The PDK used here is ASAP7 with modified .lib files: the timing, capacitance and power values were changed, while the .lef, .gds and wire RC files are unchanged. All results below are for the modified .lib, and differ from what the original PDK gives.

--- config.mk ---
export PLATFORM = asap7
export DESIGN_NAME = mul8_seq_ctrl
export DESIGN_NICKNAME = d
export VERILOG_FILES = /design/src/rtl/mul8_seq_ctrl.sv
export SDC_FILE = /design/constraint.sdc
export NUM_CORES = 1
export LEC_CHECK = 0
export BC_NLDM_LIB_FILES = /design/modified/asap7sc7p5t_AO_RVT_FF_nldm_211120.lib /design/modified/asap7sc7p5t_INVBUF_RVT_FF_nldm_220122.lib /design/modified/asap7sc7p5t_OA_RVT_FF_nldm_211120.lib /design/modified/asap7sc7p5t_SIMPLE_RVT_FF_nldm_211120.lib /design/modified/asap7sc7p5t_SEQ_RVT_FF_nldm_220123.lib
export BUFFER_PORTS_ARGS = -buffer_cell BUFx2_ASAP7_75t_R
export CORE_UTILIZATION = 55
export CORNER = BC
export DETAILED_ROUTE_END_ITERATION = 12
export HOLD_SLACK_MARGIN = 2.0
export PLACE_DENSITY = 0.85
export SLEW_MARGIN = 20
export SYNTH_ARGS = -nofsm -noshare
export SYNTH_HDL_FRONTEND = slang
export SYNTH_SLANG_ARGS = --single-unit
--- constraint.sdc ---
# times in ps, capacitances in fF
create_clock -name clk -period 610 [get_ports clk]
set_input_delay 122 -clock clk [delete_from_list [all_inputs] [get_ports clk]]
set_output_delay 122 -clock clk [all_outputs]
set_load 1 [all_outputs]
--- src/rtl/mul8_seq_ctrl.sv ---
// mul8_seq_ctrl: 8x8 unsigned multiply sequenced over one shared external 4x4
// multiplier in four steps. Each step drives a nibble pair to the multiplier,
// and the 8-bit partial product is added to a 16-bit accumulator at weight
// 0, 4, 4 or 8.
//
// Parameters:
//   PIPE_MUL  0: add mul_p in the same cycle it is produced.
//             1: register mul_p first and add it one cycle later. This adds a
//                DRAIN state for the final partial product.
//
// Optional feature (macro MUL8_SEQ_ACCUM_EN):
//   Adds the acc_clr input, which is sampled with the operand handshake. When
//   acc_clr is 0, the new product is added to the previous accumulator value
//   (multiply-accumulate, wrapping modulo 2^16).
//
// Ports:
//   clk, rst_n           clock, synchronous active-low reset
//   in_valid/in_ready    operand handshake, carries a and b
//   acc_clr              accumulator clear on accept (MUL8_SEQ_ACCUM_EN only)
//   out_valid/out_ready  result handshake, carries product
//   product              registered 16-bit result
//   busy                 high whenever the controller is not idle
//   mul_m, mul_q, mul_p  connection to the shared 4x4 multiplier
module mul8_seq_ctrl #(
    parameter int unsigned PIPE_MUL = 0
) (
    input  logic        clk,
    input  logic        rst_n,
    input  logic        in_valid,
`ifdef MUL8_SEQ_ACCUM_EN
    input  logic        acc_clr,
`endif
    output logic        in_ready,
    input  logic [7:0]  a,
    input  logic [7:0]  b,
    output logic        out_valid,
    input  logic        out_ready,
    output logic [15:0] product,
    output logic        busy,
    output logic [3:0]  mul_m,
    output logic [3:0]  mul_q,
    input  logic [7:0]  mul_p
);

    typedef enum logic [1:0] {StIdle, StMul, StDrain, StDone} state_t;

    state_t      state_q, state_d;
    logic [1:0]  step_q, step_d;
    logic [7:0]  a_q, a_d;
    logic [7:0]  b_q, b_d;
    logic [15:0] acc_q, acc_d;
    logic [15:0] product_q, product_d;
    logic [7:0]  p_q, p_d;
    logic [3:0]  p_sh_q, p_sh_d;

    logic [3:0]  cur_sh;
    logic [15:0] addend;
    logic [15:0] acc_sum;
    logic        clr_on_accept;

`ifdef MUL8_SEQ_ACCUM_EN
    assign clr_on_accept = acc_clr;
`else
    assign clr_on_accept = 1'b1;
`endif

    always_ff @(posedge clk) begin
        if (!rst_n) begin
            state_q   <= StIdle;
            step_q    <= 2'd0;
            a_q       <= 8'd0;
            b_q       <= 8'd0;
            acc_q     <= 16'd0;
            product_q <= 16'd0;
            p_q       <= 8'd0;
            p_sh_q    <= 4'd0;
        end else begin
            state_q   <= state_d;
            step_q    <= step_d;
            a_q       <= a_d;
            b_q       <= b_d;
            acc_q     <= acc_d;
            product_q <= product_d;
            p_q       <= p_d;
            p_sh_q    <= p_sh_d;
        end
    end

    // Weight of the partial product for each step. Steps 1 and 2 are the two
    // cross terms.
    always_comb begin
        cur_sh = 4'd0;
        unique case (step_q)
            2'd0: cur_sh = 4'd0;
            2'd1: cur_sh = 4'd4;
            2'd2: cur_sh = 4'd4;
            2'd3: cur_sh = 4'd8;
            default: cur_sh = 4'd0;
        endcase
    end

    // The nibble select depends only on registered state. This keeps mul_m and
    // mul_q free of any combinational path from the operand inputs.
    always_comb begin
        mul_m = 4'd0;
        mul_q = 4'd0;
        if (state_q == StMul) begin
            mul_m = step_q[0] ? a_q[7:4] : a_q[3:0];
            mul_q = step_q[1] ? b_q[7:4] : b_q[3:0];
        end
    end

    // In piped mode, the partial product captured in the previous cycle is
    // added using the weight that was stored with it. In step 0 there is
    // nothing captured yet to add.
    always_comb begin
        addend = 16'd0;
        if (PIPE_MUL != 0) begin
            if ((state_q == StMul && step_q != 2'd0) || state_q == StDrain) begin
                addend = {8'd0, p_q} << p_sh_q;
            end
        end else if (state_q == StMul) begin
            addend = {8'd0, mul_p} << cur_sh;
        end
    end

    assign acc_sum = acc_q + addend;

    always_comb begin
        state_d   = state_q;
        step_d    = step_q;
        a_d       = a_q;
        b_d       = b_q;
        acc_d     = acc_q;
        product_d = product_q;
        p_d       = p_q;
        p_sh_d    = p_sh_q;
        in_ready  = 1'b0;
        out_valid = 1'b0;

        unique case (state_q)
            StIdle: begin
                in_ready = 1'b1;
                if (in_valid) begin
                    a_d     = a;
                    b_d     = b;
                    step_d  = 2'd0;
                    acc_d   = clr_on_accept ? 16'd0 : acc_q;
                    state_d = StMul;
                end
            end
            StMul: begin
                acc_d  = acc_sum;
                p_d    = mul_p;
                p_sh_d = cur_sh;
                step_d = step_q + 2'd1;
                if (step_q == 2'd3) begin
                    if (PIPE_MUL != 0) begin
                        state_d = StDrain;
                    end else begin
                        product_d = acc_sum;
                        state_d   = StDone;
                    end
                end
            end
            StDrain: begin
                acc_d     = acc_sum;
                product_d = acc_sum;
                state_d   = StDone;
            end
            StDone: begin
                out_valid = 1'b1;
                if (out_ready) begin
                    state_d = StIdle;
                end
            end
            default: state_d = StIdle;
        endcase
    end

    assign product = product_q;
    assign busy    = (state_q != StIdle);

endmodule

--- asap7_excerpts/config.mk ---
# Excerpt of asap7/config.mk
# The design's config.mk overrides what is set with ?=.
export DONT_USE_CELLS          = *x1p*_ASAP7* *xp*_ASAP7*
export DONT_USE_CELLS          += SDF* ICG*
export MIN_ROUTING_LAYER       ?= M2
export MIN_CLK_ROUTING_LAYER   ?= M4
export MAX_ROUTING_LAYER       ?= M7
--- asap7_excerpts/tech.lef ---
# Excerpt of asap7/lef/asap7_tech_1x_201209.lef
LAYER M2
  TYPE ROUTING ;
  DIRECTION HORIZONTAL ;
  WIDTH 0.018 ;
  PITCH 0.045 0.036 ;
END M2
LAYER M3
  TYPE ROUTING ;
  DIRECTION VERTICAL ;
  PITCH 0.036 ;
  WIDTH 0.018 ;
END M3
LAYER M4
  TYPE ROUTING ;
  DIRECTION HORIZONTAL ;
  PITCH 0.048 ;
  WIDTH 0.024 ;
END M4
LAYER M5
  TYPE ROUTING ;
  DIRECTION VERTICAL ;
  PITCH 0.048 ;
  WIDTH 0.024 ;
END M5
LAYER M6
  TYPE ROUTING ;
  DIRECTION HORIZONTAL ;
  PITCH 0.064 ;
  WIDTH 0.032 ;
END M6
LAYER M7
  TYPE ROUTING ;
  DIRECTION VERTICAL ;
  PITCH 0.064 ;
  WIDTH 0.032 ;
  TYPE ROUTING ;
  DIRECTION VERTICAL ;
END M7
# Excerpt of asap7/lef/asap7sc7p5t_28_R_1x_220121a.lef
SITE asap7sc7p5t
  CLASS CORE ;
  SIZE 0.054 BY 0.270 ;
END asap7sc7p5t
--- asap7_excerpts/setRC.tcl ---
# Excerpt of asap7/setRC.tcl
# Resistance in kohm and capacitance in fF, per um of wire. Final timing uses extracted values instead.
set_layer_rc -layer M2 -resistance 4.62311E-02 -capacitance 1.84542E-01
set_layer_rc -layer M3 -resistance 3.63251E-02 -capacitance 1.53955E-01
set_layer_rc -layer M4 -resistance 2.03083E-02 -capacitance 1.89434E-01
set_layer_rc -layer M5 -resistance 1.93005E-02 -capacitance 1.71593E-01
set_layer_rc -layer M6 -resistance 1.18619E-02 -capacitance 1.76146E-01
set_layer_rc -layer M7 -resistance 1.25311E-02 -capacitance 1.47030E-01
set_wire_rc -signal -resistance 3.23151E-02 -capacitance 1.73323E-01
set_wire_rc -clock -resistance 5.13971E-02 -capacitance 1.44549E-01
--- asap7_excerpts/modified/cells.lib ---
/* modified .lib: these are not the original PDK's values */
/* An excerpt, not the whole library; the values are the modified ones that the flow read. It holds,
   for a selection of cell families, the type with the most instances after synthesis (run 1). Some
   cells of the worst setup path after synthesis (run 1) are included. Delay tables are given for
   some arcs of that path, cut to the rows and columns near its slews and loads. Where several
   tables fit an arc's edges, the slowest sets its delay; tables that set no delay on this path are
   left out. The other tables are samples, cut to their first index points. All files have the units
   and conditions of the first. Everything else is left out. */
/* /design/modified/asap7sc7p5t_AO_RVT_FF_nldm_211120.lib (modified) */
library (asap7sc7p5t_AO_RVT_FF_nldm_211120) {
  delay_model : table_lookup;
  capacitive_load_unit (1,ff);
  leakage_power_unit : "1pW";
  time_unit : "1ps";
  voltage_unit : "1V";
  input_threshold_pct_fall : 50;
  input_threshold_pct_rise : 50;
  nom_voltage : 0.77;
  output_threshold_pct_fall : 50;
  output_threshold_pct_rise : 50;
  slew_lower_threshold_pct_fall : 10;
  slew_lower_threshold_pct_rise : 10;
  slew_upper_threshold_pct_fall : 90;
  slew_upper_threshold_pct_rise : 90;
  lu_table_template (delay_template_7x7_x1) {
    variable_1 : input_net_transition;
    variable_2 : total_output_net_capacitance;
  }
  cell (AO21x1_ASAP7_75t_R) {
    area : 0.08748;
    leakage_power () {
      value : 86.936;
    }
    pin (Y) {
      direction : output;
      function : "(A1 * A2) + (B)";
      max_capacitance : 46.08;
    }
    pin (A1) {
      direction : input;
      capacitance : 0.595208;
    }
    pin (A2) {
      direction : input;
      capacitance : 0.608806;
    }
    pin (B) {
      direction : input;
      capacitance : 0.609084;
    }
  }
  cell (AO21x2_ASAP7_75t_R) {
    area : 0.10206;
    pin (Y) {
      direction : output;
      function : "(A1 * A2) + (B)";
      max_capacitance : 92.16;
      timing () {
        related_pin : "A1";
        timing_sense : positive_unate;
        timing_type : combinational;
        cell_fall (delay_template_7x7_x1) {
          index_1 ("10, 20");
          index_2 ("2.88, 5.76");
          values ( \
            "20.5, 24.4627", \
            "23.5162, 27.4628" \
          );
        }
      }
    }
    pin (A1) {
      direction : input;
      capacitance : 0.59485;
    }
    pin (A2) {
      direction : input;
      capacitance : 0.610136;
    }
    pin (B) {
      direction : input;
      capacitance : 0.610379;
    }
  }
  cell (AO221x1_ASAP7_75t_R) {
    area : 0.1458;
    pin (Y) {
      direction : output;
      function : "(A1 * A2) + (B1 * B2) + (C)";
      max_capacitance : 46.08;
      timing () {
        related_pin : "C";
        timing_sense : positive_unate;
        timing_type : combinational;
        when : "(A1 * !A2 * B1 * !B2)";
        cell_fall (delay_template_7x7_x1) {
          index_1 ("5, 10");
          index_2 ("1.44, 2.88");
          values ( \
            "22.6024, 26.6971", \
            "23.691, 27.7833" \
          );
        }
      }
    }
    pin (A1) {
      direction : input;
      capacitance : 0.503422;
    }
    pin (A2) {
      direction : input;
      capacitance : 0.470604;
    }
    pin (B1) {
      direction : input;
      capacitance : 0.547618;
    }
    pin (B2) {
      direction : input;
      capacitance : 0.516083;
    }
    pin (C) {
      direction : input;
      capacitance : 0.513036;
    }
  }
  cell (AO32x1_ASAP7_75t_R) {
    area : 0.11664;
    pin (Y) {
      direction : output;
      function : "(A1 * A2 * A3) + (B1 * B2)";
      max_capacitance : 46.08;
      timing () {
        related_pin : "A3";
        timing_sense : positive_unate;
        timing_type : combinational;
        when : "(A1 * A2 * B1 * !B2)";
        cell_fall (delay_template_7x7_x1) {
          index_1 ("5, 10, 20");
          index_2 ("0.72, 1.44, 2.88");
          values ( \
            "20.9358, 23.3074, 27.2474", \
            "22.0664, 24.4431, 28.4027", \
            "24.3796, 26.757, 30.7085" \
          );
        }
      }
    }
    pin (A1) {
      direction : input;
      capacitance : 0.533696;
    }
    pin (A2) {
      direction : input;
      capacitance : 0.450948;
    }
    pin (A3) {
      direction : input;
      capacitance : 0.49675;
    }
    pin (B1) {
      direction : input;
      capacitance : 0.466473;
    }
    pin (B2) {
      direction : input;
      capacitance : 0.425365;
    }
  }
}
/* /design/modified/asap7sc7p5t_INVBUF_RVT_FF_nldm_220122.lib (modified) */
library (asap7sc7p5t_INVBUF_RVT_FF_nldm_211120) {
  lu_table_template (delay_template_7x7_x1) {
    variable_1 : input_net_transition;
    variable_2 : total_output_net_capacitance;
  }
  power_lut_template (power_template_7x7_x1) {
    variable_1 : input_transition_time;
    variable_2 : total_output_net_capacitance;
  }
  cell (BUFx2_ASAP7_75t_R) {
    area : 0.0729;
    leakage_power () {
      value : 73.9318;
    }
    pin (Y) {
      direction : output;
      function : "A";
      max_capacitance : 92.16;
      timing () {
        related_pin : "A";
        timing_sense : positive_unate;
        timing_type : combinational;
        cell_fall (delay_template_7x7_x1) {
          index_1 ("5, 10");
          index_2 ("2.88, 5.76");
          values ( \
            "11.8602, 14.76", \
            "13.1063, 15.9838" \
          );
        }
      }
      internal_power () {
        related_pin : "A";
        rise_power (power_template_7x7_x1) {
          index_1 ("5, 10, 20");
          index_2 ("1.44, 2.88");
          values ( \
            "0.214042, 0.22381", \
            "0.207635, 0.21614", \
            "0.202195, 0.208137" \
          );
        }
      }
    }
    pin (A) {
      direction : input;
      capacitance : 0.507797;
    }
  }
  cell (INVx1_ASAP7_75t_R) {
    area : 0.04374;
    leakage_power () {
      value : 33.5947;
    }
    pin (Y) {
      direction : output;
      function : "!A";
      max_capacitance : 46.08;
      timing () {
        related_pin : "A";
        timing_sense : negative_unate;
        timing_type : combinational;
        cell_rise (delay_template_7x7_x1) {
          index_1 ("5, 10");
          index_2 ("0.72, 1.44, 2.88");
          values ( \
            "3.14032, 4.33438, 6.67255", \
            "4.03397, 5.35117, 7.6788" \
          );
        }
      }
    }
    pin (A) {
      direction : input;
      capacitance : 0.786273;
    }
  }
}
/* /design/modified/asap7sc7p5t_OA_RVT_FF_nldm_211120.lib (modified) */
library (asap7sc7p5t_OA_RVT_FF_nldm_211120) {
  lu_table_template (delay_template_7x7_x1) {
    variable_1 : input_net_transition;
    variable_2 : total_output_net_capacitance;
  }
  power_lut_template (power_template_7x7_x1) {
    variable_1 : input_transition_time;
    variable_2 : total_output_net_capacitance;
  }
  cell (OA211x2_ASAP7_75t_R) {
    area : 0.11664;
    leakage_power () {
      value : 117.561;
    }
    pin (Y) {
      direction : output;
      function : "(A1 * B * C) + (A2 * B * C)";
      max_capacitance : 92.16;
      timing () {
        related_pin : "A1";
        timing_sense : positive_unate;
        timing_type : combinational;
        cell_rise (delay_template_7x7_x1) {
          index_1 ("5, 10");
          index_2 ("1.44, 2.88");
          values ( \
            "17.2295, 19.7967", \
            "18.493, 20.9751" \
          );
        }
      }
      internal_power () {
        related_pin : "C";
        when : "(!A1 * A2 * B)";
        rise_power (power_template_7x7_x1) {
          index_1 ("5, 10");
          index_2 ("1.44, 2.88, 5.76");
          values ( \
            "0.237034, 0.24323, 0.252767", \
            "0.234835, 0.240822, 0.250442" \
          );
        }
      }
    }
    pin (A1) {
      direction : input;
      capacitance : 0.449168;
    }
    pin (A2) {
      direction : input;
      capacitance : 0.473448;
    }
    pin (B) {
      direction : input;
      capacitance : 0.362724;
    }
    pin (C) {
      direction : input;
      capacitance : 0.371227;
    }
  }
}
/* /design/modified/asap7sc7p5t_SIMPLE_RVT_FF_nldm_211120.lib (modified) */
library (asap7sc7p5t_SIMPLE_RVT_FF_nldm_250407) {
  lu_table_template (delay_template_7x7) {
    variable_1 : input_net_transition;
    variable_2 : total_output_net_capacitance;
  }
  cell (AND2x2_ASAP7_75t_R) {
    area : 0.08748;
    cell_leakage_power : 71.2838;
    leakage_power () {
      value : 71.2838;
    }
    pin (Y) {
      direction : output;
      function : "(A * B)";
      max_capacitance : 92.16;
      timing () {
        related_pin : "A";
        timing_sense : positive_unate;
        timing_type : combinational;
        cell_rise (delay_template_7x7) {
          index_1 ("5, 10, 20");
          index_2 ("1.44, 2.88, 5.76");
          values ( \
            "9.38227, 10.9888, 13.7601", \
            "10.0085, 11.6135, 14.3811", \
            "11.1261, 12.7396, 15.5155" \
          );
        }
      }
    }
    pin (A) {
      direction : input;
      capacitance : 0.492008;
    }
    pin (B) {
      direction : input;
      capacitance : 0.502;
    }
  }
  cell (FAx1_ASAP7_75t_R) {
    area : 0.20412;
    pin (CON) {
      direction : output;
      function : "(!A * !B) + (!A * !CI) + (!B * !CI)";
      max_capacitance : 46.08;
      timing () {
        related_pin : "B";
        timing_sense : negative_unate;
        timing_type : combinational;
        when : "(A * !CI)";
        cell_fall (delay_template_7x7) {
          index_1 ("10, 20");
          index_2 ("0.72, 1.44, 2.88");
          values ( \
            "7.86764, 9.64331, 13.0735", \
            "9.5486, 11.3387, 14.7996" \
          );
        }
      }
    }
    pin (SN) {
      direction : output;
      function : "(A * B * !CI) + (A * !B * CI) + (!A * B * CI) + (!A * !B * !CI)";
      max_capacitance : 46.08;
    }
    pin (A) {
      direction : input;
      capacitance : 2.53367;
    }
    pin (B) {
      direction : input;
      capacitance : 2.78006;
    }
    pin (CI) {
      direction : input;
      capacitance : 2.0476;
    }
  }
  cell (MAJx2_ASAP7_75t_R) {
    area : 0.13122;
    cell_leakage_power : 209.165;
    leakage_power () {
      value : 209.165;
    }
    pin (Y) {
      direction : output;
      function : "(A * B) + (A * C) + (B * C)";
      max_capacitance : 92.16;
    }
    pin (A) {
      direction : input;
      capacitance : 0.81851;
    }
    pin (B) {
      direction : input;
      capacitance : 1.55087;
    }
    pin (C) {
      direction : input;
      capacitance : 1.33555;
    }
  }
  cell (NAND2x1_ASAP7_75t_R) {
    area : 0.08748;
    cell_leakage_power : 103.692;
    leakage_power () {
      value : 103.692;
    }
    pin (Y) {
      direction : output;
      function : "(!A) + (!B)";
      max_capacitance : 46.08;
      timing () {
        related_pin : "A";
        timing_sense : negative_unate;
        timing_type : combinational;
        cell_rise (delay_template_7x7) {
          index_1 ("10, 20");
          index_2 ("1.44, 2.88");
          values ( \
            "9.01248, 12.1082", \
            "11.6058, 14.8236" \
          );
        }
      }
    }
    pin (A) {
      direction : input;
      capacitance : 0.992662;
    }
    pin (B) {
      direction : input;
      capacitance : 0.994106;
    }
  }
  cell (NOR2x1_ASAP7_75t_R) {
    area : 0.08748;
    cell_leakage_power : 50.9189;
    leakage_power () {
      value : 50.9189;
    }
    pin (Y) {
      direction : output;
      function : "(!A * !B)";
      max_capacitance : 46.08;
      timing () {
        related_pin : "A";
        timing_sense : negative_unate;
        timing_type : combinational;
        cell_rise (delay_template_7x7) {
          index_1 ("5, 10, 20");
          index_2 ("0.72, 1.44, 2.88");
          values ( \
            "5.07968, 6.49394, 9.26006", \
            "5.9921, 7.4515, 10.2315", \
            "7.16759, 8.9076, 11.9966" \
          );
        }
      }
    }
    pin (A) {
      direction : input;
      capacitance : 1.3618;
    }
    pin (B) {
      direction : input;
      capacitance : 1.38024;
    }
  }
  cell (OR2x2_ASAP7_75t_R) {
    area : 0.08748;
    cell_leakage_power : 111.071;
    leakage_power () {
      value : 111.071;
    }
    pin (Y) {
      direction : output;
      function : "(A) + (B)";
      max_capacitance : 92.16;
      timing () {
        related_pin : "A";
        timing_sense : positive_unate;
        timing_type : combinational;
        cell_rise (delay_template_7x7) {
          index_1 ("5, 10, 20");
          index_2 ("1.44, 2.88");
          values ( \
            "11.8555, 13.8104", \
            "13.1509, 15.1007", \
            "15.5923, 17.542" \
          );
        }
      }
    }
    pin (A) {
      direction : input;
      capacitance : 0.700425;
    }
    pin (B) {
      direction : input;
      capacitance : 0.697891;
    }
  }
  cell (XNOR2x1_ASAP7_75t_R) {
    area : 0.17496;
    pin (Y) {
      direction : output;
      function : "(A * B) + (!A * !B)";
      max_capacitance : 46.08;
      timing () {
        related_pin : "B";
        timing_sense : positive_unate;
        timing_type : combinational;
        when : "A";
        cell_fall (delay_template_7x7) {
          index_1 ("5, 10, 20");
          index_2 ("0.72, 1.44");
          values ( \
            "8.44694, 9.59706", \
            "9.55475, 10.699", \
            "11.513, 12.657" \
          );
        }
      }
    }
    pin (A) {
      direction : input;
      capacitance : 1.71484;
    }
    pin (B) {
      direction : input;
      capacitance : 1.73322;
    }
  }
  cell (XNOR2x2_ASAP7_75t_R) {
    area : 0.16038;
    cell_leakage_power : 121.948;
    leakage_power () {
      value : 121.948;
    }
    pin (Y) {
      direction : output;
      function : "(A * B) + (!A * !B)";
      max_capacitance : 92.16;
    }
    pin (A) {
      direction : input;
      capacitance : 1.10388;
    }
    pin (B) {
      direction : input;
      capacitance : 1.03463;
    }
  }
}
/* /design/modified/asap7sc7p5t_SEQ_RVT_FF_nldm_220123.lib (modified) */
library (asap7sc7p5t_SEQ_RVT_FF_nldm_220123) {
  lu_table_template (delay_template_7x7) {
    variable_1 : input_net_transition;
    variable_2 : total_output_net_capacitance;
  }
  power_lut_template (passive_power_template_7x1) {
    variable_1 : input_transition_time;
  }
  cell (DFFHQNx1_ASAP7_75t_R) {
    area : 0.2916;
    leakage_power () {
      value : 168.782;
    }
    pin (QN) {
      direction : output;
      function : "IQN";
      max_capacitance : 46.08;
      timing () {
        related_pin : "CLK";
        timing_sense : non_unate;
        timing_type : rising_edge;
        cell_rise (delay_template_7x7) {
          index_1 ("5, 10");
          index_2 ("0.72, 1.44");
          values ( \
            "25.3162, 27.8147", \
            "26.4959, 28.9645" \
          );
        }
      }
    }
    pin (CLK) {
      direction : input;
      capacitance : 0.563771;
      internal_power () {
        when : "(!D * !QN)";
        fall_power (passive_power_template_7x1) {
          index_1 ("5, 10");
          values ( \
            "0.737237, 0.731286" \
          );
        }
      }
    }
    pin (D) {
      direction : input;
      capacitance : 0.671058;
    }
    ff (IQN,IQNN) {
      clocked_on : "CLK";
      next_state : "!D";
    }
  }
}
Results with the modified .lib:
# [Word-level counts from Yosys, hierarchy flattened]
# Index checks and enable logic that the tools add are counted.
[totals] elab_cells=49 out_inout_bits=27 ramBits=0 latch_bits=0 regBits=52 mem_count=0 mem_bits_ro=0
[op_classes] bitwise=0 n_shift=1 reduce_logical=13 mul=0 div_mod_pow=0 add_sub_neg=2 n_eq_ne=9 magnitude_cmp=0 n_mux=18
[ops] op="16-bit one-hot mux with 2 select lines" count=2
[ops] op="16-bit 2-to-1 mux" count=3
[ops] op="16-bit adder" count=1
[ops] op="4-bit 2-to-1 mux" count=4
[ops] op="8-bit by 4-bit left shift with 16-bit output" count=1
[ops] op="4-bit one-hot mux with 3 select lines" count=1
[ops] op="2-bit equality test, second input constant" count=4
[ops] op="2-bit 2-to-1 mux" count=4
[ops] op="2-bit one-hot mux with 4 select lines" count=1
[ops] op="2-bit AND reduction" count=4
[ops] op="2-bit nonzero test" count=4
[ops] op="2-bit by 1-bit equality test with 1-bit output, second input constant" count=2
[ops] op="2-bit logical NOT" count=2
[ops] op="2-bit inequality test, second input constant" count=2
[ops] op="2-bit one-hot mux with 2 select lines" count=1
[ops] op="2-bit OR reduction" count=2
[ops] op="3-bit AND reduction" count=1
[ops] op="2-bit by 1-bit adder with 2-bit output, second input constant" count=1
[ops] op="1-bit 2-to-1 mux" count=2
[ops] op="2-bit by 1-bit inequality test with 1-bit output, second input constant" count=1

# [Longest topological paths before layout]
# Gate-level depths: netlist (run 1).
[depth] depth_word=8 depth_mapped=16 depth_no_buf=13

# [Least setup slack after synthesis (run 1)]
# No wires, ideal clock.
[synth_path] path_kind="input-to-reg" from="in mul_p[1]" to="reg acc_q[12]" n_path_buf=1 setup_ps=6.8 path_slack_ps=292.0 path_stages=10 arrival_time_ps=311.2 cell_sequence="BUFx2 NAND2x1 FAx1 AO32x1 AO221x1 AO32x2 AO21x2 AO21x2 XNOR2x1 AO32x1"
[synth_between] elab_chain_cells=4
[synth_lines] element="start, declared" line_no="42" rtl="input logic [7:0] mul_p"
[synth_lines] element="8-bit by 4-bit left shift with 16-bit output" line_no="123" rtl="addend = {8'd0, mul_p} << cur_sh;"
[synth_lines] element="16-bit 2-to-1 mux" line_no="122" rtl="end else if (state_q == StMul) begin"
[synth_lines] element="16-bit adder" line_no="127" rtl="assign acc_sum = acc_q + addend;"
[synth_lines] element="16-bit one-hot mux with 2 select lines" line_no="141" rtl="unique case (state_q)"
[synth_lines] element="end signal, assigned" line_no="73" rtl="acc_q <= 16'd0;"
[synth_lines] element="end signal, assigned" line_no="82" rtl="acc_q <= acc_d;"
[synth_lines] element="end, declared" line_no="51" rtl="logic [15:0] acc_q, acc_d;"
# No other way between the ends.
# A chain may end at the register's enable or synchronous reset.

# [Worst setup path after layout (run 1)]
[layout_path] from="reg step_q[0]" to="reg acc_q[12]"
[layout_between] elab_chain_cells=7
[layout_lines] element="start, declared" line_no="48" rtl="logic [1:0] step_q, step_d;"
[layout_lines] element="start signal, assigned" line_no="79" rtl="step_q <= step_d;"
[layout_lines] element="2-bit equality test / 2-bit by 1-bit equality test with 1-bit output (equally long branches)" line_no="93" rtl="unique case (step_q)"
[layout_lines] element="2-bit OR reduction (no line)"
[layout_lines] element="4-bit one-hot mux with 3 select lines *" line_no="93"
[layout_lines] element="8-bit by 4-bit left shift with 16-bit output *" line_no="123"
[layout_lines] element="16-bit 2-to-1 mux *" line_no="122"
[layout_lines] element="16-bit adder *" line_no="127"
[layout_lines] element="16-bit one-hot mux with 2 select lines *" line_no="141"
# Mark *: on every way between the ends. The rest lies on a longest branch, timed or not. The select of a mux whose other input is x is not followed.

# [Cells and area after synthesis (run 1), for the excerpt's cell types]
[synth_cells_by_type] lib_cell="INVx1" count=54 total_area_um2=2.362
[synth_cells_by_type] lib_cell="DFFHQNx1" count=52 total_area_um2=15.163
[synth_cells_by_type] lib_cell="BUFx2" count=52 total_area_um2=3.791
[synth_cells_by_type] lib_cell="NAND2x1" count=40 total_area_um2=3.499
[synth_cells_by_type] lib_cell="OA211x2" count=39 total_area_um2=4.549
[synth_cells_by_type] lib_cell="AND2x2" count=30 total_area_um2=2.624
[synth_cells_by_type] lib_cell="AO21x1" count=24 total_area_um2=2.100
[synth_cells_by_type] lib_cell="XNOR2x2" count=17 total_area_um2=2.726
[synth_cells_by_type] lib_cell="NOR2x1" count=15 total_area_um2=1.312
[synth_cells_by_type] lib_cell="OR2x2" count=12 total_area_um2=1.050
[synth_cells_by_type] lib_cell="AO32x1" count=10 total_area_um2=1.166
[synth_cells_by_type] lib_cell="AO221x1" count=6 total_area_um2=0.875
[synth_cells_by_type] lib_cell="XNOR2x1" count=4 total_area_um2=0.700
[synth_cells_by_type] lib_cell="MAJx2" count=4 total_area_um2=0.525
[synth_cells_by_type] lib_cell="AO21x2" count=4 total_area_um2=0.408
[synth_cells_by_type] lib_cell="FAx1" count=1 total_area_um2=0.204
[synth_cells_by_type] lib_cell="types not in the excerpt (26)" count=131 total_area_um2=15.309
[synth_cells_by_type] lib_cell="total" count=495 total_area_um2=58.364

# [Worst setup path after synthesis (run 1), arc by arc]
# No wires, ideal clock.
[synth_path_start] path_kind="input-to-reg" input_arrival_ps=122.0
[synth_path_arcs] lib_cell="BUFx2" arc="A->Y" edge_in_out="fall->fall" in_slew_ps=0.0 load_fF=5.48 cell_delay_ps=13.3 out_arrival_ps=135.3
[synth_path_arcs] lib_cell="NAND2x1" arc="A->Y" edge_in_out="fall->rise" in_slew_ps=12.6 load_fF=2.78 cell_delay_ps=12.6 out_arrival_ps=147.8
[synth_path_arcs] lib_cell="FAx1" arc="B->CON" edge_in_out="rise->fall" in_slew_ps=17.6 load_fF=1.78 cell_delay_ps=11.8 out_arrival_ps=159.6
[synth_path_arcs] lib_cell="AO32x1" arc="A3->Y" edge_in_out="fall->fall" in_slew_ps=16.4 load_fF=0.51 cell_delay_ps=22.9 out_arrival_ps=182.5
[synth_path_arcs] lib_cell="AO221x1" arc="C->Y" edge_in_out="fall->fall" in_slew_ps=7.5 load_fF=1.46 cell_delay_ps=23.2 out_arrival_ps=205.7
[synth_path_arcs] lib_cell="AO32x2" arc="A2->Y" edge_in_out="fall->fall" in_slew_ps=12.0 load_fF=3.76 cell_delay_ps=29.9 out_arrival_ps=235.6
[synth_path_arcs] lib_cell="AO21x2" arc="A1->Y" edge_in_out="fall->fall" in_slew_ps=15.7 load_fF=3.39 cell_delay_ps=22.9 out_arrival_ps=258.5
[synth_path_arcs] lib_cell="AO21x2" arc="A2->Y" edge_in_out="fall->fall" in_slew_ps=12.4 load_fF=3.98 cell_delay_ps=21.9 out_arrival_ps=280.4
[synth_path_arcs] lib_cell="XNOR2x1" arc="B->Y" edge_in_out="fall->fall" in_slew_ps=13.7 load_fF=0.49 cell_delay_ps=9.9 out_arrival_ps=290.3
[synth_path_arcs] lib_cell="AO32x1" arc="A3->Y" edge_in_out="fall->fall" in_slew_ps=5.6 load_fF=0.67 cell_delay_ps=20.9 out_arrival_ps=311.2
[synth_capture] arrival_time_ps=311.2 t_required_ps=603.2 path_slack_ps=292.0

Results with the modified .lib:
==> results of run 1 <==
==> through the flow <==
stage | setup slack [ps] | instances | cell area [µm²]
after floorplan | 292.0 | 495 | 58.36
after global placement | 279.2 | 564 | 59.85
after detailed placement | 275.3 | 564 | 59.85
after CTS | 311.1 | 572 | 60.54
after global routing | 300.8 | 572 | 60.54
final | 308.9 | 572 | 60.54
==> power groups by stage <==
stage / sequential (mW) / combinational, mW / clock (mW)
6_report: 0.143 / 0.0644 / 0.0682
5_1_grt: 0.143 / 0.0670 / 0.0729
4_1_cts: 0.143 / 0.0640 / 0.0694
3_5_place_dp: 0.148 / 0.0637 / 0
3_3_place_gp: 0.148 / 0.0628 / 0
2_1_floorplan: 0.144 / 0.0636 / 0
==> cells in the mapped netlist (5+ instances only) <==
| master | instances |
|---|---|
| OA21x2 | 14 |
| NAND2x1 | 40 |
| AND4x1 | 14 |
| AND2x2 | 30 |
| BUFx2 | 52 |
| AO32x1 | 10 |
| AOI21x1 | 11 |
| OR2x2 | 12 |
| OA211x2 | 39 |
| NOR2x1 | 15 |
| DFFHQNx1 | 52 |
| OR3x1 | 8 |
| AO21x1 | 24 |
| OR4x1 | 6 |
| AO221x1 | 6 |
| OAI21x1 | 10 |
| XNOR2x2 | 17 |
| AO22x1 | 7 |
| OA31x2 | 5 |
| AND3x1 | 23 |
| INVx1 | 54 |
==> cell type report <==
type | instances | area [µm²] | area share
Inverter | 56 | 2.508 | 0.04143
Sequential cell | 52 | 15.16 | 0.2505
Multi-Input combinational cell | 328 | 36.09 | 0.5961
Clock buffer | 5 | 0.3645 | 0.006021
Timing Repair Buffer | 54 | 3.937 | 0.06503
Clock inverter | 3 | 0.3208 | 0.005299
Tap cell | 74 | 2.158 | 0.03565
==> metal layers <==
metal	part of all wire	wire, µm	vias to the layer above
M5	0.033	39	2
M7	0	0	-
M3	0.50	592	320
M4	0.13	154	50
M2	0.34	397	2293
M1	-	-	1703
M6	0	0	0
==> how the worst max path moves through the flow <==
stage / endpoint / slack, ps / from
after floorplan: acc_q[12]$_SDFFE_PN0P_ / 292 / mul_p[1]
after global placement: acc_q[12]$_SDFFE_PN0P_ / 279 / mul_p[0]
after detailed placement: acc_q[12]$_SDFFE_PN0P_ / 275 / mul_p[0]
after CTS: acc_q[12]$_SDFFE_PN0P_ / 311 / step_q[0]$_SDFFE_PN0P_
after global routing: acc_q[12]$_SDFFE_PN0P_ / 301 / step_q[0]$_SDFFE_PN0P_
final: acc_q[12]$_SDFFE_PN0P_ / 309 / step_q[0]$_SDFFE_PN0P_
==> flip-flops by register name, indices dropped and copies added (netlist names) <==
signal	flops
a_q	8
acc_q	16
b_q	8
product	16
state_q	2
step_q	2
==> cells by family (layout without fill, tap and decap cells) <==
kind of cell / Yosys count / after routing / synth area share
XOR/XNOR: 24 / 24 / 0.06695
adder cells (fa/ha/maj): 5 / 5 / 0.01249
buffers and inverters: 115 / 118 / 0.1219
flip-flops: 52 / 52 / 0.2598
AND/OR/NAND/NOR: 155 / 155 / 0.2423
AO/OA/AOI/OAI: 144 / 144 / 0.2965
==> critical path, cell delays in order, from the launching register on <==
cell      delay, ps
DFFHQNx1         78
AND4x2           26
AND2x2           13
NAND2x1           9
FAx1             11
AO32x1           24
AO221x1          24
AO32x2           31
AO21x2           25
AO21x2           23
XNOR2x1          10
AO32x1           21
==> impl_metrics.yaml, run 1 <==
run_status:
  outcome: "finished clean"
min_path:
  holdPathEnd: "product[9]$_SDFFE_PN0P_"
  min_path_cells: 2
  hp-start: "product[9]$_SDFFE_PN0P_"
  min-delay-path-class: "reg2reg"
worst_setup_path:
  cp_max_fo: 30
  startpoint_type: "register"
  r2r_cells: 11
  reg2reg_slack_ps: 309
  rr_startpoint: "step_q[0]$_SDFFE_PN0P_"
  path_class: "reg2reg"
  arrival_ps: 335
  r2r-end: "acc_q[12]$_SDFFE_PN0P_"
  cp.required_ps: 644
  worstSetupEndpointType: "register"
timing:
  post-route-min-period_ps: 301.1
  hold_slack_ps: 34.88
  max_freq_mhz: 3322
  finalCritPeriodShare: 0.4935
  rsz0062_at_grt: "false"
  skew_ps: 4.980
  maxSlewViolCount: 0
  setup_viol: 0
  worst_slew_pin_slew_ps: 125.0
  setup-tns-final_ps: 0
  relSlewSlack: 0.6094
  hold_viol: 0
finish:
  area_growth_pct: 3.722
  layout-drive-gt1-share: 0.3956
  final_util: 0.5906
  fill_cells: 566
  diodes: 0
  final_cell_mix: "59 x BUFx2, 54 x INVx1, 52 x DFFHQNx1, 40 x NAND2x1, 39 x OA211x2"
  mostFrequentLayoutCell: "BUFx2"
  nets: 526
pwr:
  power_leakage_nw: 40.96
  seqPwrFrac: 0.518
  vdd_drop_max_mv: 1.705
  p_comb_frac: 0.234
  power_mw: 0.2754
  power.density_nw_per_um2: 4549
  pwr-share-clk: 0.248
  p_switching_mw: 0.09152
  p_sw_frac: 0.3324
  p_int_mw: 0.1838
floorplanning:
  num_io_pins: 55
  core_area_um2: 102.5
  start_util: 0.5694
  die_x_um: 12.30
  die_h_um: 12.30
  fp-row-count: 37
  die-area_um2: 151.3
logic_synthesis:
  synth_top_area_frac: 0.2598
  ys_ff_latch: 52
  postSynthCellCount: 495
  synth_top_area_cell: "DFFHQNx1"
  yosys_warnings: 1
  avgSynthCellArea_um2: 0.1179
  ys_seq_area_frac: 0.2598
  synth.area.top_cells: "DFFHQNx1 26%, OA211x2 7.8%, BUFx2 6.5%, NAND2x1 6.0%, XNOR2x2 4.7%"
  synthesis.nets: 524
  synthFlopType: "DFFHQNx1"
  synth_cell_types: 42
  mappedNetlistArea_um2: 58.36
  async_flop_share: 0
grt:
  grt_busiest_layer: "M2"
  grt_use_total: 0.09673
  use_m3: 0.1985
  gr-total-overflow: 0
  grt_max_degree: 48
  m4_usage: 0.03217
  gr-usage-m2: 0.2114
  grt_pass1_vias: 4100
  grt_pass1_wl_um: 1913
clocking:
  ctsLongestPathBuffers: 2
  cts_tree: "done"
  clock_tree.root_cell: "BUFx2"
  insertion_delay_ps: 36
  cts.sinks: 52
  cts_setup_buffers: 0
  htreeDepth: 2
  cts_made_buffers: 5
  hold_buffers: 0
  clk_pin_slew_ps: 32
  cts_resized: 0
route:
  drtIter0Drc: 116
  drc: 0
  drt_pre_antenna_iters: 4
  ant_nets: 0
  vias: 4368
  vias_per_cell: 7.636
  wl_um: 1184
  wl_per_cell_um: 2.070
placement:
  gp_congestion: 0.6180
  dp_hpwl_um: 882.5
  port_buffers: 54
flow_run:
  maxCapViolCount: 0
Power figures use the tool's default switching activity.
==> run 2, diff against run 1 <==
clock period = 315 ps   (was 610 ps; I/O delays follow)
Results with the modified .lib:
==> run 2 against run 1 <==
Clock power up 96%; non-clock buffer count up 4; final cell count up 0.70%; largest cell class unchanged; combinational power up 100%.
==> impl_metrics.yaml, run 2 (synthesis results as in run 1) <==
timing:
  skew_ps: 5.370
  hold_viol: 0
  relSlewSlack: 0.6923
  setup_slack_ps: 35.41
  setup_viol: 0
  worst_slew_pin_slew_ps: 98.47
  post-route-min-period_ps: 279.6
  maxSlewViolCount: 0
  finalCritPeriodShare: 0.8876
  rsz0062_at_grt: "false"
  setup-tns-final_ps: 0
  max_freq_mhz: 3577
route:
  drc: 0
  vias: 4391
  wl_um: 1171
  wl_per_cell_um: 2.033
  ant_nets: 0
  drtIter0Drc: 118
  vias_per_cell: 7.623
  drt_pre_antenna_iters: 3
grt:
  grt_pass1_vias: 4048
  gr-total-overflow: 0
  grt_pass1_wl_um: 1890
  grt_max_degree: 48
  grt_use_total: 0.09579
placement:
  port_buffers: 54
  gp_congestion: 0.5974
  place_area_um2: 60.20
  dp_slack_ps: 40.65
  dp_hpwl_um: 881.9
finish:
  mostFrequentLayoutCell: "BUFx2"
  layout-drive-gt1-share: 0.4004
  area_growth_pct: 4.696
  regArea_um2: 15.16
  fin_area_um2: 61.10
  final_cell_mix: "59 x BUFx2, 54 x INVx1, 52 x DFFHQNx1, 40 x NAND2x1, 39 x OA211x2"
  diodes: 0
  fill_cells: 568
  nets: 530
  multi_input_area_um2: 36.09
worst_setup_path:
  arrival_ps: 314
  worstSetupEndpointType: "register"
  cp_slowest_stage_delay_ps: 51
  startpoint: "state_q[0]$_SDFFE_PN0P_"
  rr_startpoint: "state_q[0]$_SDFFE_PN0P_"
  r2r_cells: 12
  startpoint_type: "register"
  cp_max_fo: 24
  slowest_stage: "DFFHQNx1"
  reg2reg_slack_ps: 35
  critPathBufInv: 1
  cp.required_ps: 349
  path_depth: 12
  r2r-end: "acc_q[12]$_SDFFE_PN0P_"
  path_class: "reg2reg"
  crit_family: "compound AO/OA/AOI/OAI gates"
  crit_chain: "INVx4, AND4x2, AND2x2, NAND2x1, FAx1, AO32x1, AO221x1, AO32x2, AO21x2, AO21x2, XNOR2x1, AO32x1"
  critPathCapture: "acc_q[12]$_SDFFE_PN0P_"
clocking:
  hold_buffers: 0
  insertion_delay_ps: 37
  ctsLongestPathBuffers: 2
  cts_resized: 0
  clock_tree.root_cell: "BUFx2"
  cts_setup_buffers: 0
  cts_tree: "done"
  clk_pin_slew_ps: 35
  htreeDepth: 2
  cts.sinks: 52
  cts_made_buffers: 5
pwr:
  power_leakage_nw: 41.41
  p_sw_frac: 0.3345
  p_int_mw: 0.3564
  seqPwrFrac: 0.506
  power.density_nw_per_um2: 8764
  vdd_drop_max_mv: 3.998
  p_switching_mw: 0.1791
  pwr-share-clk: 0.250
  p_comb_frac: 0.244
floorplanning:
  fp-row-count: 37
  die_x_um: 12.30
  num_io_pins: 55
  start_util: 0.5694
  die_h_um: 12.30
  core_area_um2: 102.5
  die-area_um2: 151.3
min_path:
  min-delay-path-class: "reg2reg"
  min_path_cells: 2
flow_run:
  maxCapViolCount: 0
run_status:
  outcome: "finished clean"
run 2: cell count changes in the layout (fill, tap and decap cells not counted):
cell	delta
INVx5	-1
CKINVDCx5p33	+1
BUFx3	+4
run 2: layout make-up:
cell class,count,area share
clock buffer,5,0.005965
clock inverter,3,0.008828
inverter,56,0.04104
multi-input combinational,328,0.5906
sequential,52,0.2482
tap,74,0.03531
timing repair buffer,58,0.07015
run 2: metal layers:
layer,wire length [µm],up-vias,track usage
M7,0,-,0
M5,34,0,0.02529
M6,0,0,0
M3,574,259,0.1944
M2,437,2387,0.2144
M4,124,36,0.03164
M1,-,1709,-
run 2: through the flow:
stage	hold slack (ps)	util	cells	total power, mW
floorplan	31.24	-	495	0.4018
global placement	33.41	0.5873	568	0.4078
detailed placement	33.31	0.5873	568	0.4096
CTS	34.24	0.5962	576	0.5364
global route	36.11	0.5962	576	0.5497
finish	34.30	0.5962	576	0.5355
run 2: power groups by stage:
stage | clock [mW] | sequential [mW] | combinational, mW
2_1_floorplan | 0 | 0.279 | 0.123
3_3_place_gp | 0 | 0.280 | 0.128
3_5_place_dp | 0 | 0.280 | 0.129
4_1_cts | 0.136 | 0.271 | 0.130
5_1_grt | 0.142 | 0.272 | 0.136
6_report | 0.134 | 0.271 | 0.131
run 2: how the worst min path moves through the flow:
stage / from / to / slack, ps
floorplan: acc_q[13]$_SDFFE_PN0P_ / acc_q[13]$_SDFFE_PN0P_ / 31
global placement: acc_q[13]$_SDFFE_PN0P_ / acc_q[13]$_SDFFE_PN0P_ / 33
detailed placement: acc_q[13]$_SDFFE_PN0P_ / acc_q[13]$_SDFFE_PN0P_ / 33
CTS: acc_q[13]$_SDFFE_PN0P_ / acc_q[13]$_SDFFE_PN0P_ / 34
global route: acc_q[13]$_SDFFE_PN0P_ / acc_q[13]$_SDFFE_PN0P_ / 36
finish: product[9]$_SDFFE_PN0P_ / product[9]$_SDFFE_PN0P_ / 34
run 2: worst register-to-register path, stage delays in order, from the launching register on:
cell and delay [ps]:
DFFHQNx1 51, INVx4 14, AND4x2 17, AND2x2 14, NAND2x1 9, FAx1 11, AO32x1 24, AO221x1 24
AO32x2 31, AO21x2 25, AO21x2 23, XNOR2x1 11, AO32x1 21
==> run 3, diff against run 2 <==
ABC_AREA = 1   (was unset)
CORE_MARGIN = 1   (was unset)
CTS_CLUSTER_SIZE = 30   (was unset)
Results with the modified .lib:
==> run 3 against run 2 <==
Critical path type is now reg2out; worst hold slack better by 3.7 ps; cell area up 2.1%; critical path depth down 7; die area grew 0.96%.
==> impl_metrics.yaml, run 3 <==
pwr:
  pwr-share-clk: 0.227
  p_int_mw: 0.3784
  p_comb_frac: 0.293
  seqPwrFrac: 0.480
  power_leakage_nw: 44.50
  vdd_drop_max_mv: 3.707
  p_sw_frac: 0.3468
  p_switching_mw: 0.2010
  power.density_nw_per_um2: 9292
finish:
  final_util: 0.5893
  nets: 562
  fill_cells: 574
  layout-drive-gt1-share: 0.3539
  mostFrequentLayoutCell: "INVx1"
  fin_area_um2: 62.36
  final_cell_mix: "88 x INVx1, 59 x BUFx2, 55 x NAND2x1, 52 x DFFHQNx1, 30 x AND2x2"
  area_growth_pct: 5.632
  diodes: 0
clocking:
  clk_pin_slew_ps: 32
  cts_made_buffers: 5
  cts_setup_buffers: 0
  clock_tree.root_cell: "BUFx2"
  htreeDepth: 2
  cts_resized: 0
  cts.sinks: 52
  cts_tree: "done"
  ctsLongestPathBuffers: 2
  insertion_delay_ps: 36
  hold_buffers: 0
timing:
  setup_slack_ps: 73.93
  relSlewSlack: 0.6905
  setup_viol: 0
  worst_slew_pin_slew_ps: 99.03
  finalCritPeriodShare: 0.7653
  skew_ps: 4.366
  post-route-min-period_ps: 241.1
  maxSlewViolCount: 0
  rsz0062_at_grt: "false"
  max_freq_mhz: 4148
  setup-tns-final_ps: 0
  hold_viol: 0
grt:
  gr-total-overflow: 0
  gr-usage-m2: 0.2047
  grt_busiest_layer: "M2"
  m4_usage: 0.04053
  grt_max_degree: 37
  grt_pass1_vias: 3931
  grt_use_total: 0.09146
  grt_pass1_wl_um: 1806
  use_m3: 0.1814
logic_synthesis:
  yosysMostFrequentCell: "INVx1"
  synth_top_area_frac: 0.2569
  ys_ff_latch: 52
  async_flop_share: 0
  synth_common_cells: "88 x INVx1, 55 x NAND2x1, 52 x DFFHQNx1, 37 x BUFx2, 30 x AND2x2"
  synth_top_area_cell: "DFFHQNx1"
  ys_seq_area_frac: 0.2569
  postSynthCellCount: 516
  synth.area.top_cells: "DFFHQNx1 26%, NAND2x1 8.2%, XOR2x2 6.8%, INVx1 6.5%, OAI21x1 5.7%"
  avgSynthCellArea_um2: 0.1144
  yosys_warnings: 1
  mappedNetlistArea_um2: 59.03
  synthFlopType: "DFFHQNx1"
  synthesis.nets: 545
  synth_cell_types: 31
floorplanning:
  die_h_um: 12.36
  core_area_um2: 105.8
  num_io_pins: 55
  fp-row-count: 38
  start_util: 0.5579
  die-area_um2: 152.8
  die_x_um: 12.36
route:
  drtIter0Drc: 112
  wl_m2_um: 414
  wl_um: 1099
  ant_nets: 0
  drt_pre_antenna_iters: 4
  wl_per_cell_um: 1.802
  vias: 4130
  wl_m3_um: 528
  drc: 0
  m4RoutedLength_um: 130
  vias_per_cell: 6.770
placement:
  port_buffers: 54
  gp_congestion: 0.6323
  place_area_um2: 61.67
  dp_slack_ps: 82.33
  dp_hpwl_um: 875.9
min_path:
  min-delay-path-class: "reg2reg"
run_status:
  outcome: "finished clean"
worst_setup_path:
  worstSetupEndpointType: "output port"
  cp_max_fo: 24
  path_class: "reg2out"
  cp.required_ps: 252
  arrival_ps: 178
  startpoint_type: "register"
flow_run:
  maxCapViolCount: 0
==> run 3: worst paths after layout <==
| check | startpoint | endpoint | cells past startpoint | slack, ps |
|---|---|---|---|---|
| worst min-delay path | product[1]$_SDFFE_PN0P_ | product[1]$_SDFFE_PN0P_ | 2 | 38 |
| worst max-delay path | state_q[1]$_SDFFE_PN0P_ | mul_q[3] | 5 | 74 |
| worst max register to register | state_q[1]$_SDFFE_PN0P_ | product[10]$_SDFFE_PN0P_ | 9 | 79 |
| worst min register to register | product[1]$_SDFFE_PN0P_ | product[1]$_SDFFE_PN0P_ | 2 | 38 |
==> run 3: critical path: stages (launching register included) <==
cell	delay [ps]
DFFHQNx1	42
INVx2	19
NOR2x2	34
OA21x2	20
OA21x2	14
BUFx2	10
==> run 3: cell families after synthesis <==
kind of cell / synth area share
AND/OR/NAND/NOR: 0.2959
flip-flops: 0.2569
XOR/XNOR: 0.07607
buffers and inverters: 0.1269
adder cells (fa/ha/maj): 0.01679
AO/OA/AOI/OAI: 0.2275
==> run 3: cell type report <==
cell class | instances | area, µm² | share of cell area
multi-input combinational | 330 | 36.38 | 0.5834
sequential | 52 | 15.16 | 0.2432
inverter | 90 | 3.980 | 0.06383
timing repair buffer | 54 | 3.937 | 0.06313
tap | 76 | 2.216 | 0.03554
clock buffer | 5 | 0.3645 | 0.005845
clock inverter | 3 | 0.3208 | 0.005144
==> run 3: per-layer routing <==
layer / vias to the layer above / share of wire
M1: 1685 / -
M2: 2178 / 0.38
M3: 234 / 0.48
M4: 33 / 0.12
M5: 0 / 0.024
M6: 0 / 0
M7: - / 0
==> run 3: through the flow <==
stage               cells  total power, mW  hold slack (ps)
floorplan             516           0.4418            35.43
global placement      602           0.4551            36.60
detailed placement    602           0.4569            37.14
CTS                   610           0.5798            38.03
global route          610           0.5952            39.19
finish                610           0.5794            38.03
==> run 3: power by group through the flow <==
| stage | sequential [mW] | clock, mW | combinational [mW] |
|---|---|---|---|
| after floorplan | 0.283 | 0 | 0.159 |
| after global placement | 0.288 | 0 | 0.167 |
| after detailed placement | 0.288 | 0 | 0.169 |
| after CTS | 0.278 | 0.132 | 0.169 |
| after global routing | 0.279 | 0.140 | 0.176 |
| final | 0.278 | 0.132 | 0.170 |
